$ cat src/rtl/fetch_stage.sv
// Instruction-fetch stage: holds the PC, fetches over a req/ready handshake and
// presents the latched instruction plus PC+4 to the jump-address aggregator.
module fetch_stage #(
  parameter logic [31:0] RESET_PC = 32'h0000_0000
) (
  input  logic        clk,
  input  logic        rst,
  input  logic        stall,
  output logic        imem_req,
  output logic [31:0] imem_addr,
  input  logic        imem_ready,
  input  logic [31:0] imem_rdata,
  input  logic        jump,
  input  logic [31:0] jump_target,
  input  logic        branch,
  input  logic [31:0] branch_target,
  output logic [31:0] instr,
  output logic [25:0] instr_addr,
  output logic [31:0] pc_plus4,
  output logic        instr_valid,
  output logic        fsm_state
);

  typedef enum logic {
    FETCH  = 1'b0,
    DECODE = 1'b1
  } state_t;

  state_t      state;
  logic [31:0] pc;
  logic [31:0] next_pc;

  // Redirect priority: jump over branch over sequential; targets are word-aligned.
  always_comb begin
    next_pc = pc_plus4;
    if (jump) begin
      next_pc = {jump_target[31:2], 2'b00};
    end else if (branch) begin
      next_pc = {branch_target[31:2], 2'b00};
    end
  end

  // Handshake: imem_req stays high with imem_addr stable until a rising edge
  // sees imem_ready=1; that edge transfers imem_rdata. imem_ready is ignored
  // whenever imem_req is low.
  always_ff @(posedge clk) begin
    if (!rst) begin
      pc       <= RESET_PC;
      state    <= FETCH;
      instr    <= 32'h0;
      pc_plus4 <= 32'h0;
    end else begin
      case (state)
        FETCH: begin
          if (imem_ready) begin
            instr    <= imem_rdata;
            pc_plus4 <= pc + 32'd4;
            state    <= DECODE;
          end
        end
        DECODE: begin
          if (!stall) begin
            pc    <= next_pc;
            state <= FETCH;
          end
        end
        default: state <= FETCH;
      endcase
    end
  end

  assign imem_req    = rst && (state == FETCH);
  assign imem_addr   = pc;
  assign instr_valid = (state == DECODE);
  assign instr_addr  = instr[25:0];
  assign fsm_state   = (state == DECODE);

endmodule

$ cat config.mk
export PLATFORM = ihp-sg13g2
export DESIGN_NAME = fetch_stage
export DESIGN_NICKNAME = d
export VERILOG_FILES = /design/src/rtl/fetch_stage.sv
export SDC_FILE = /design/constraint.sdc
export NUM_CORES = 1
export LEC_CHECK = 0
export BUFFER_PORTS_ARGS = -buffer_cell sg13g2_buf_2
export CAP_MARGIN = 20
export CELL_PAD_IN_SITES_DETAIL_PLACEMENT = 1
export CELL_PAD_IN_SITES_GLOBAL_PLACEMENT = 2
export CORE_MARGIN = 22
export CORE_UTILIZATION = 33
export DETAILED_ROUTE_END_ITERATION = 10
export GPL_ROUTABILITY_DRIVEN = 1
export PLACE_DENSITY = 0.95
export SLEW_MARGIN = 5
export SYNTH_ARGS = -nofsm -noshare
export SYNTH_HDL_FRONTEND = slang
export SYNTH_SLANG_ARGS = --single-unit
$ cat constraint.sdc
create_clock -name clk -period 3.5 [get_ports clk]
set_input_delay 0.7 -clock clk [delete_from_list [all_inputs] [get_ports clk]]
set_output_delay 0.7 -clock clk [all_outputs]
set_load 0.005 [all_outputs]
[After elaboration in Yosys (flattened, before gate mapping)]
Cells that the tools add are included.
Word-level totals
  register bits after elaboration: 97
  input port bits: 102
  output and inout bits: 125
  logic and storage cells: 15
Cells by class
  $add $sub $neg: 1
  multiplexer cells: 5
  bitwise logic cells: 2
  reductions and logical operators: 3
Operators with widths (count)
  32-bit two-way mux: 2
  32-bit by 3-bit adder with 32-bit output (second input constant): 1
  2-bit AND reduction: 2
  1-bit two-way mux: 2
  1-bit NOT: 2
  1-bit one-hot mux with 2 select lines: 1
  1-bit logical AND: 1

[Depth between registers and ports, before layout]
Gate-level depths: netlist of run 1.
  depth after elaboration: 2
  mapped depth: 8
  depth with buffers taken out: 4

[Worst setup path before layout of run 1]
Ideal clock, no wire load.
  kind: input port to output port
  from: in rst
  to: out imem_req
  arrival: 1.109 ns
  required time: 2.800 ns
  slack: 1.691 ns
  cell stages on the path: 4
  path buffers: 2
  cells stage by stage: buf_1 -> inv_1 -> buf_1 -> nor2_1
On the way
  longest elaborated chain between the ends: 1
RTL lines
  start: declaration: RTL line 7  | input logic rst,
  1-bit logical AND: RTL line 72  | assign imem_req = rst && (state == FETCH);
  end: declaration: RTL line 9  | output logic imem_req,
Every way passes these cells.

[Worst setup path after layout of run 1]
  from: in imem_ready
  to: reg pc_plus4[26]
On the way
  longest elaborated chain between the ends: 1
RTL lines
  start: declaration: RTL line 11  | input logic imem_ready,
  2-bit AND reduction (no source line)
  end signal: assignment: RTL line 57  | pc_plus4 <= pc + 32'd4;
  end: declaration: RTL line 19  | output logic [31:0] pc_plus4,
Every way passes these cells.
A chain may end at the register's enable or synchronous reset.

==> results of run 1 <==
==> final cells by class <==
| type | count | share of cell area, % |
|---|---|---|
| flip-flops and latches | 97 | 36.2 |
| clock inverters | 15 | 0.621 |
| tie cells | 97 | 5.36 |
| inverters | 14 | 0.580 |
| repair buffers | 286 | 18.9 |
| clock buffers | 17 | 5.70 |
| multi-input cells | 476 | 32.7 |
==> layer usage <==
| metal | share of wire [%] | vias to the layer above | routed length [um] | GRT usage [%] |
|---|---|---|---|---|
| Metal5 | 0 | - | 0 | 0 |
| Metal4 | 1.4 | 0 | 390 | 0 |
| Metal3 | 41 | 66 | 11400 | 11.5 |
| Metal2 | 58 | 2456 | 16400 | 21.3 |
| Metal1 | - | 2882 | - | - |
==> registers in the layout, indices dropped and copies added (netlist names) <==
name and count:
instr 32, imem_addr 32, pc_plus4 32, fsm_state 1
==> metrics by stage <==
stage	hold WS, ns	worst slack [ns]
floorplan	0.285	1.69
global placement	0.287	1.37
detailed placement	0.292	1.34
CTS	0.295	1.64
global route	0.313	1.47
finish	0.300	1.63
==> worst paths after layout <==
check / endpoint / depth (start not counted)
setup / recovery: pc_plus4[26] / 9
hold reg to reg: instr[29] / 2
hold / removal: instr[29] / 2
setup reg to reg: pc_plus4[23] / 5
==> synthesized netlist by cell type (3+ instances only) <==
master	count	share of area [%]
sg13g2_or4_1	3	0.44
sg13g2_nand2_1	141	10
sg13g2_a21oi_1	119	11
sg13g2_xnor2_1	7	1.0
sg13g2_and3_1	5	0.65
sg13g2_buf_2	6	0.55
sg13g2_xor2_1	3	0.44
sg13g2_nor3_1	23	2.1
sg13g2_nand2b_1	40	3.7
sg13g2_inv_1	14	0.78
sg13g2_nand3_1	14	1.3
sg13g2_buf_1	77	5.7
sg13g2_o21ai_1	54	5.0
sg13g2_nor4_1	9	1.0
sg13g2_nor2_1	15	1.1
sg13g2_nand4_1	13	1.4
sg13g2_nand3b_1	4	0.52
sg13g2_and4_1	12	1.8
sg13g2_dfrbpq_1	97	48
==> power groups by stage <==
stage / clock network [mW] / logic [mW] / registers (mW)
5_1_grt: 1.12 / 0.285 / 1.61
6_report: 1.05 / 0.254 / 1.60
4_1_cts: 1.07 / 0.256 / 1.61
2_1_floorplan: 0 / 0.130 / 1.61
3_3_place_gp: 0 / 0.250 / 1.62
3_5_place_dp: 0 / 0.255 / 1.62
==> worst max-delay path, stage by stage <==
cell and delay [ns]:
sg13g2_buf_2 0.06, sg13g2_nor2b_1 0.27, sg13g2_buf_1 0.22, sg13g2_buf_1 0.17, sg13g2_buf_1 0.14, sg13g2_buf_1 0.18
sg13g2_o21ai_1 0.09, sg13g2_a21oi_1 0.08, sg13g2_and3_1 0.13
==> layout by cell type (no fill, tap or decap), types with 2 or more instances in the layout <==
cell type        count
sg13g2_a21o_1        2
sg13g2_a21oi_1     119
sg13g2_a22oi_1       2
sg13g2_and3_1        5
sg13g2_and4_1       12
sg13g2_buf_1        64
sg13g2_buf_16       16
sg13g2_buf_2       222
sg13g2_dfrbpq_1     97
sg13g2_inv_1        29
sg13g2_nand2_1     141
sg13g2_nand2b_1     40
sg13g2_nand3_1      14
sg13g2_nand3b_1      4
sg13g2_nand4_1      13
sg13g2_nor2_1       15
sg13g2_nor2b_1       2
sg13g2_nor3_1       23
sg13g2_nor4_1        9
sg13g2_nor4_2        2
sg13g2_o21ai_1      54
sg13g2_or2_1         2
sg13g2_or4_1         3
sg13g2_tiehi        97
sg13g2_xnor2_1       7
sg13g2_xor2_1        3
==> logic make-up after synthesis <==
logic type      synth area share [%]
simple gates                    25.7
flops                           48.4
xor+xnor                        1.48
compound gates                  16.6
other cells                   0.0739
buf+inv                         7.80
==> summary by stage, run 1 <==
Cells and area
The area of the multi-input gates is between 4000 and 5000 um2. The sequential cell area is 4750 um2. The final non-filler cell area is 13100 um2. The count of antenna diodes in the layout is 0.

The relative area change from synthesis to final layout is 33.8%. The share of layout cells above drive strength 1 is 24.3%. Cells fill 44.8% of the core in the end. The filler cell count in the final layout is 2189. The final layout net count is 1091.

The finished layout holds 1002 standard cells, fillers aside.

Drt
For this block, the initial DRC count from the detailed router was 191. The via density per instance is 5.39. The average wire length per cell after detail routing is 28.1 um. The count of TritonRoute iterations in the first routing pass is 4. The sum of routed wire length over all layers is 28.2 mm. The vias after detailed routing is 5404. After detailed routing, the number of remaining DRC violations is 0. The count of nets left with antenna violations once routing finished came out at 0.

Global routing
Summed over all layers, the global routing overflow is 0. The global-route wire length before repair is 41.7 mm. The number of antenna violations at the first check in global routing is 0. The number of global-route vias before repair came to 5602.

The maximum number of pins on one net before global-route repair is 17. The total track usage is 7.92%.

Floorplan
The die area is between 40000 and 50000 um2. The die outline width is 217 um. Row generation in the floorplan step produced 45 rows. Pin placement for this block handled 227 I/O pins.

The floorplan step set the die height to ~220 um. The flow inserted 0 tap cells. Once the floorplan was initialized, standard cells occupied approximately 34% of the core. After floorplanning, the core was sized to cover 29300 um2.

Clocking
The hold buffer count at CTS is 0. The clock latency at the later pin of the worst-skew pair is 0.31 ns. The root buffer cell chosen for the clock tree is sg13g2_buf_8.

Post-CTS timing repair inserted 0 buffers for setup. The clock sink count is 97. The CTS tree is built. The maximum root-to-sink buffer count is 2. Clock-pin slew was measured on the worst setup and hold paths at 0.03 ns. The clock buffer count from CTS is 17. The clock tree synthesis step divided the H-tree into 4 levels. Once the clock tree was built, the resizer swapped 0 gates to a different size.

Power
Across the VDD grid, the largest voltage drop is 5.59 mV. The internal power of the cells totals 2.38 mW. The sequential fraction of design power is 55.2%. The clock share of power is 36.1%.

The overall power of the completed layout is 2.91 mW. The net switching share of the total power is 18.1%. Of the total power, combinational logic draws 8.7%. The power dissipated by switching net loads is roughly 0.53 mW. The static leakage is 972 nW. Power spread over the standard cell area amounts to 221 nW/um2.

Status
The final reports fail on fanout limit. The run finished, with violations left.

Run
The max capacitance violation total is 0.

Logic synthesis
The most used flip-flop cell after synthesis is sg13g2_dfrbpq_1. The total standard cell area after synthesis is 9820 um2. The cell count after synthesis came out at 675. The synthesis-stage register bit count is 97.

The synthesis warning total is 1. For this run, the register share of the synthesized area comes to 48.4%. The number of unique standard cell types used by synthesis is 31. The average cell area after synthesis is between 10 and 15 um2.

STA
For this run, the top clock speed supported by timing is 0.536 GHz. After routing, the total negative slack on setup checks comes to 0 ns. The final critical-path required period is 1.87 ns. The number of max-fanout violations in the final report is 1. The worst slew margin relative to its limit is between 70 and 80%. Across the routed clock network, the largest skew measured is 0.0130 ns.

Setup repair after global routing left no endpoint under its margin. For the pin with the worst max-slew slack, the measured transition is 0.567 ns. The part of the cycle the worst path needs is 53.3%. The number of slew-limit violations in the final report is 0. Setup violations remaining at the end of the flow were counted as 0.

The number of hold violations in the final report is 0.

Place
After detailed placement, the total cell area comes to 12300 um2. The number of placed instances, taps included is between 900 and 1000. The wire-length estimate of the detail-placed layout is about 23 mm. The count of port buffers added during placement is 222. Routability-driven placement finished with a final weighted congestion of 0.542.

Worst setup path
The critical path starts at imem_ready. The critical path is of the primary input to flip-flop type. In this run the register-to-register setup slack is roughly 1.7 ns. The sort of element at the start of the critical path is a primary input. The endpoint kind of the worst setup timing path is a flip-flop. The startpoint of the worst register-to-register path is imem_addr[2]. At the worst endpoint, the required time is 3.68 ns. The maximum fanout count along the critical path is 8.

The worst path arrival time is 2.05 ns.

Min path
In this run the most critical hold path is launched from instr[29]. In this run the worst hold path is classified as flip-flop to flip-flop.
Power figures use the tool's default switching activity.
==> inputs of run 2 (changes only) <==
- ABC_AREA: unset -> 1
- CORE_UTILIZATION: 33 -> 27
- PLACE_DENSITY: 0.95 -> 0.87
- clock period: 3.5 -> 1.5 ns (I/O delays scaled with it)
==> summary by stage, run 2 <==
Global routing
The maximum number of pins on one net before global-route repair is 17. The global-route wire length before repair is 39.7 mm. Global routing consumed, over all layers together, 6.86% of the routing resources.

The number of antenna violations at the first check in global routing is 0. The number of global-route vias before repair came to 5579. The residual overflow from global routing is 0.

Power
The design draws approximately 6.9 mW. Power spread over the standard cell area amounts to roughly 530 nW/um2. The static leakage is 1230 nW. Across the VDD grid, the largest voltage drop is 9.91 mV.

Min path
The worst hold path terminates at instr[23]. In this run the worst hold path is classified as primary input to flip-flop. Along the worst hold path, the cell count comes to 3.

In this run the most critical hold path is launched from imem_rdata[23].

Cells and area
Cells fill 39.5% of the core in the end. The sequential cell area is 4760 um2. In the final layout, the share of cells above drive strength 1 is 27.7%. The relative area change from synthesis to final layout is 43.7%. The count of antenna diodes in the layout is 0. The most common cell after layout, fill and taps aside is sg13g2_buf_2.

The top cell types in the final layout, fill and taps aside, are 237 x sg13g2_buf_2, 130 x sg13g2_o21ai_1, 114 x sg13g2_inv_1. The area of the multi-input gates is 3350 um2. The final standard cell count with taps included and fillers excluded is 1016. For this run, the post-layout net count is 1105. The finished cells cover about 13000 um2. The filler cell count in the final layout is 2501.

Run
Max-cap violations in this run came to 0.

Logic synthesis
In this run the biggest area consumer among cell types represents around half of the synthesized area. The synthesized design contains 97 register bits. The sequential share of the synthesized area is 51.9%. The cell count after synthesis came out at 620.

The most used flip-flop cell after synthesis is sg13g2_dfrbpq_1. Ranked by instance count, the synthesized netlist is headed by 130 x sg13g2_o21ai_1, 100 x sg13g2_inv_1, 97 x sg13g2_a21oi_1, 97 x sg13g2_dfrbpq_1, 67 x sg13g2_buf_1. By area the synthesized netlist is led by sg13g2_dfrbpq_1 52%, sg13g2_o21ai_1 13%, sg13g2_a21oi_1 9.6%. The biggest area consumer among synthesized cells is sg13g2_dfrbpq_1.

After synthesis, the mean cell area works out to between 10 and 15 um2. For this run, the number of Yosys warnings is 1. Synthesis instantiated 21 different standard cells from the library.

The total standard cell area after synthesis is a little over 9000 um2. Yosys instantiated no cell more often than sg13g2_o21ai_1.

Floorplan
The core region is 33400 um2. The cell row count is 48. The height of the chip is 228 um. The design received a total of 0 well taps at floorplan.

The die area is 52100 um2. The die outline width is about 230 um. During I/O placement, the number of pins put on the boundary was 227. The starting density of the core is 27.5%.

Worst setup path
The worst path arrival time is 2.22 ns. The critical path goes through nand2_2 -> nor3_2 -> nand4_1 -> nor3_2 -> nand4_1 -> nor3_2 -> nand4_1 -> buf_2 -> nor3_2 -> nand4_1 -> buf_4 -> nor3_2 -> nand3_1 -> buf_1 -> nand2_1 -> a21oi_1. The critical path is of the flip-flop to flip-flop type. Together, buffers and inverters on the worst path number 3.

The maximum fanout count along the critical path is 3. On the critical path, the stage with the largest delay is an instance of sg13g2_dfrbpq_2. The library cell appearing most often on the critical path is sg13g2_nor3_2. In this design, the largest share of critical-path delay is due to simple AND/OR/NAND/NOR gates. In this run the critical register-to-register path is captured at pc_plus4[30]. STA classifies the critical path startpoint as a flip-flop. The depth of the worst register-to-register path is 16. The stage delay of the slowest cell on the critical path is 0.19 ns. In this run the critical register-to-register path is launched from imem_addr[3]. The setup slack of the worst register-to-register path is -0.53 ns. The endpoint kind of the worst setup timing path is a flip-flop. The cell depth of the worst setup path is 16.

At the worst endpoint, the required time is 1.68 ns.

Clocking
The root buffer cell chosen for the clock tree is sg13g2_buf_8. The H-tree was split into 4 levels. The clock latency at the later pin of the worst-skew pair is roughly 0.30 ns. Clock-pin slew was measured on the worst setup and hold paths at ~0.030 ns. The CTS tree is built. The maximum root-to-sink buffer count is 2. The clock sink count is 97. In this run, post-CTS hold repair placed 0 buffers. Clock tree synthesis inserted a total of 17 buffers.

STA
For the finished layout, the period the worst path requires is 2.03 ns. The actual transition at the worst max-transition pin is between 0.2 and 0.25 ns. The worst pin sits at a relative slew slack of 90.4%.

The setup-violating endpoint count in the final report is 15. The number of hold violations in the final report came to 0. The highest attainable clock frequency is 0.491 GHz. Of the available clock period, the critical path in the final layout requires 136%. Setup repair after global routing could not meet its margin everywhere. For the final database, setup skew stands at 0.00389 ns. In the final timing run, aggregate negative setup slack is -4.51 ns. The worst hold slack is approximately 0.16 ns. The number of slew-limit violations in the final report is 0. In the post-route analysis, the smallest setup slack over all paths is -0.535 ns. The number of max-fanout violations in the final report was 1.

Drt
After detailed routing, the average wire length per cell comes to 26.5 um. The sum of routed wire length over all layers is 27.0 mm. The via density per instance is ~5. The count of TritonRoute iterations in the first routing pass is 4.

In this run, the number of DRC markers left after iteration 0 of detailed routing was 152. Wire segments on Metal4 add up to 201 um in the final route. The routed length on Metal3 is 13.0 mm. The count of nets left with antenna violations once routing finished came out at 0.

The vias after detailed routing is about 5000. The Metal2 wire length is 13.7 mm. The residual DRC count is 0.

Place
The post-detailed-placement half-perimeter wirelength is 22.7 mm. The number of placed instances, taps included is roughly 1000. Buffers placed on the I/O ports in this run total 222.

The worst slack at placement is -0.528 ns. The final RePlAce weighted congestion is around 0.60. After detailed placement, the total cell area comes to around 12000 um2.

Status
The run finished, with violations left. The final reports fail on fanout limit, setup timing.
## run 2: changes by cell type after synthesis, sizes merged, moves of 4 or more
cell	delta
nand2	-127
nand4	-7
nand3b	-4
o21ai	+76
and4	-12
nand3	+20
and3	-5
nor3	-18
nor4	-10
a21oi	-22
nor2	-11
buf	-18
xnor2	+11
inv	+87
## run 2: where the power goes
part	switching, mW	internal, mW	total, mW
clock	0.812	1.63	2.44
sequential	0.0879	3.71	3.79
combinational	0.376	0.317	0.693
## run 2: area by class of cell
class / instances / area share (%)
inverter: 101 / 4.20
timing repair buffer: 337 / 22.5
multi-input combinational: 352 / 25.5
clock buffer: 17 / 5.69
tie: 97 / 5.35
sequential: 97 / 36.1
clock inverter: 15 / 0.620
## run 2: kinds of logic (layout without fill, tap and decap cells)
kind of cell	after synthesis	in the layout	share of synthesized area, %
AOI/OAI and AO/OA	227	227	22.5
xor gates and xnor gates	18	18	2.85
DFF	97	97	51.9
other	1	97	0.0792
and+or+nand+nor	107	107	11.1
buffers and inverters	170	470	11.6
## run 2: worst max-delay path by stage
| stage | end | slack (ns) | start |
|---|---|---|---|
| floorplan | pc_plus4[31] | -0.74 | imem_addr[2] |
| global placement | pc_plus4[31] | -0.45 | imem_addr[3] |
| detailed placement | pc_plus4[31] | -0.53 | imem_addr[5] |
| CTS | pc_plus4[31] | -0.49 | imem_addr[3] |
| global route | pc_plus4[30] | -0.71 | imem_addr[2] |
| finish | pc_plus4[30] | -0.53 | imem_addr[3] |
## run 2: layer usage
layer / part of all wire (%) / GRT usage, % / vias up
Metal3: 48 / 11.9 / 27
Metal5: 0 / 0 / -
Metal2: 51 / 15.9 / 2221
Metal4: 0.75 / 0 / 0
Metal1: - / - / 2770
## run 2: timing repair
item,CTS,global route
hold endpoints to repair,0,0
endpoints found under the setup margin,14,15
setup buffers,13,9
resized for setup,0,8
pin swaps,2,6
## run 2: tightest hold or removal path: cells and delay by family
family          cells  cell delay, ns
buf+inv             2            0.09
compound gates      1            0.04
==> inputs of run 3 (changes only) <==
- TNS_END_PERCENT: unset -> 50
==> summary by stage, run 3 (same netlist as run 2, synthesis figures left out) <==
Worst setup path
On the worst path, the slowest cell contributes a delay of between 0.15 and 0.2 ns. The required time of the critical path is 1.68 ns. The slowest stage of the critical path is the sg13g2_dfrbpq_2 cell.

The worst path arrival time is 2.24 ns. The worst setup path is launched from a flip-flop. The startpoint of the worst setup timing path is imem_addr[3].

The count of buffer and inverter cells on the critical path is 4. Following the worst setup path forward leads to its endpoint at pc_plus4[30]. The type of the setup path with the least slack is flip-flop to flip-flop. The startpoint identified for the worst register-to-register timing path is imem_addr[3]. Counting cells, the worst reg-to-reg path comes to 18.

The critical path goes through nand2_2 -> nor3_2 -> nand4_1 -> nor3_2 -> nand4_1 -> buf_2 -> nor3_2 -> nand4_1 -> buf_2 -> nor3_2 -> nand4_1 -> buf_4 -> nor3_2 -> buf_1 -> nand3_1 -> nand2_1 -> nand2_1 -> a21oi_1. The critical path crosses 18 cells after its start point. By instance count, the cell type seen most on the critical path is sg13g2_nor3_2. The maximum fanout count along the critical path is 3.

For flop-to-flop paths, the worst setup slack is -0.57 ns. Among cell families on the critical path, the largest total delay comes from simple AND/OR/NAND/NOR gates. In this run the critical register-to-register path is captured at pc_plus4[30]. The worst setup path is captured at a flip-flop.

Power
Summed over all cells, the static leakage comes to 1240 nW. Registers are responsible for 54.6% of the overall power. The net switching share of the total power is 18.6%.

The worst vdd rail ir drop is 12.7 mV. For this design the total switching power over the nets is 1.29 mW. The power per standard cell area is 531 nW/um2.

The combinational share of power is 10.0%. Cell internal power was estimated by the tool at 5.65 mW. In this run, the clock network consumes 35.4% of the power.

Cells and area
The final design utilization is 39.2%. In the final design database the tool counted 1100 nets. Summing all non-filler instances in the final layout gives an area of 13100 um2. The top cell types in the final layout, fill and taps aside, are 231 x sg13g2_buf_2, 130 x sg13g2_o21ai_1, 114 x sg13g2_inv_1. The library cell used most frequently in the layout, excluding fill and tap cells, is sg13g2_buf_2. The relative area change from synthesis to final layout is 42.9%. The share of layout cells above drive strength 1 is 26.7%. 0 antenna diodes ended up in the layout.

Drt
After detailed routing, the number of remaining DRC violations is 0. The count of antenna-violating nets left after detailed routing is 0. The DRC marker count from the first detailed-route iteration is 166. After detailed routing, the Metal3 layer carries 13.2 mm of wire. The routed design has 27.1 mm of wire. The vias after detailed routing is 5054. The Metal2 wire length is between 10 and 15 mm. The average wire length per cell after detail routing is 26.8 um. Using the TritonRoute via totals, the vias-per-cell ratio works out to approximately 5.0. Detailed routing placed a total of between 40 and 50 um of wire on Metal4. The first detailed-routing pass ran for 4 iterations.

Clocking
Buffers inserted to repair hold after CTS numbered 0. The clock tree root buffer cell is sg13g2_buf_8. TritonCTS built the clock tree. The number of levels the H-tree was split into is 4. The clock buffer count from CTS is 17.

The clock latency at the later pin of the worst-skew pair is 0.30 ns. After clock tree synthesis, the clock-pin slew on the worst setup and hold paths is about 0.030 ns. The clock sink count is 97. The maximum root-to-sink buffer count is 2.

STA
Across all hold checks on the routed design, the worst slack comes to 0.163 ns. On the final layout, the worst clock skew is 0.00254 ns. The setup-violating endpoint count in the final report is 14. At the pin with the least slew margin, the transition time is around 0.24 ns. The part of the cycle the worst path needs is 138%. The worst slew margin relative to its limit is 90.4%. The number of hold violations in the final report is 0. The highest attainable clock frequency is 0.484 GHz. The number of max-fanout violations in the final report was 1. Setup repair after global routing could not meet its margin everywhere.

The worst path in the final design needs a cycle of 2.07 ns, including I/O delays and setup. The number of slew-limit violations in the final report is 0. After layout, the worst setup slack is -0.565 ns.

Floorplan
The initialized floorplan defines 48 standard-cell rows. The die outline width is 228 um. The height of the chip is roughly 230 um. The core region is 33400 um2. The number of tapcells is 0. The I/O pin count is ~230. The die area is 52100 um2. The starting density of the core is 27.5%.

Place
At the placement stage, the worst setup path has a slack of -0.550 ns. Port buffering added 222 buffers. The final RePlAce weighted congestion is 0.598. After detailed placement, the total cell area comes to 12200 um2. After legalization and detailed placement, the total HPWL measured 22.8 mm.

Global routing
Entering global routing, the biggest net connects 17 pins. The number of global-route vias before repair came to between 5000 and 6000. Summed over all layers, the global routing overflow is 0. The global-route wire length before repair is 40.0 mm. The number of antenna violations at the first check in global routing is 0.

The total track usage is 6.89%.

Run
The max capacitance violation total is 0.

Min path
The class of the most critical hold timing path is primary input to flip-flop. Along the worst hold path, the cell count comes to 3. The start point of the worst hold path is imem_rdata[24].

Status
The flow ran to the end, but the final reports show violations. The checks that failed: fanout limit, setup timing.
==> run 3: metrics by stage <==
stage | cells | total power [mW] | TNS, ns
6_report | 1011 | 6.95 | -4.91
5_1_grt | 1011 | 7.22 | -7.54
3_5_place_dp | 971 | 4.53 | -5.03
3_3_place_gp | 971 | 4.51 | -3.78
2_1_floorplan | 716 | 4.12 | -6.77
4_1_cts | 1007 | 7.03 | -4.88
==> run 3: cell type report <==
| cell class | count | area, um2 |
|---|---|---|
| Fill cell | 2516 | 20300 |
| Sequential cell | 97 | 4760 |
| Multi-Input combinational cell | 352 | 3340 |
| Timing Repair Buffer | 332 | 2910 |
| Clock buffer | 17 | 749 |
| Tie cell | 97 | 704 |
| Inverter | 101 | 553 |
| Clock inverter | 15 | 81.6 |
==> run 3: worst reg2reg max path: stages, from the launching register on <==
cell and delay [ns]:
sg13g2_dfrbpq_2 0.19, sg13g2_nand2_2 0.06, sg13g2_nor3_2 0.09, sg13g2_nand4_1 0.16, sg13g2_nor3_2 0.15, sg13g2_nand4_1 0.11, sg13g2_buf_2 0.11, sg13g2_nor3_2 0.09
sg13g2_nand4_1 0.12, sg13g2_buf_2 0.11, sg13g2_nor3_2 0.08, sg13g2_nand4_1 0.12, sg13g2_buf_4 0.11, sg13g2_nor3_2 0.11, sg13g2_buf_1 0.11, sg13g2_nand3_1 0.07
sg13g2_nand2_1 0.05, sg13g2_nand2_1 0.05, sg13g2_a21oi_1 0.06
==> run 3: routing by layer <==
metal / part of all wire (%) / up-vias / GRT usage, %
Metal1: - / 2768 / -
Metal2: 51 / 2274 / 15.9
Metal3: 49 / 12 / 12.0
Metal4: 0.17 / 0 / 0
Metal5: 0 / - / 0
==> run 3: worst min path at each step <==
stage                              end
after detailed placement   pc_plus4[0]
final                        instr[24]
after global placement    imem_addr[0]
after global routing         instr[22]
after floorplan            pc_plus4[2]
after CTS                    instr[13]
==> run 3: power by group through the flow <==
stage          Combinational [mW]  Clock, mW  Sequential, mW
6_report                    0.694       2.46            3.79
5_1_grt                     0.781       2.63            3.81
4_1_cts                     0.702       2.53            3.80
3_5_place_dp                0.698          0            3.83
3_3_place_gp                0.685          0            3.82
2_1_floorplan               0.313          0            3.80
==> run 3: repair_timing <==
item                                    in CTS  in global routing
pin swaps                                    3                  5
gates resized for setup                      1                  2
endpoints found under the setup margin      15                 15
setup buffers                                4                  4
gates cloned                                 0                  0
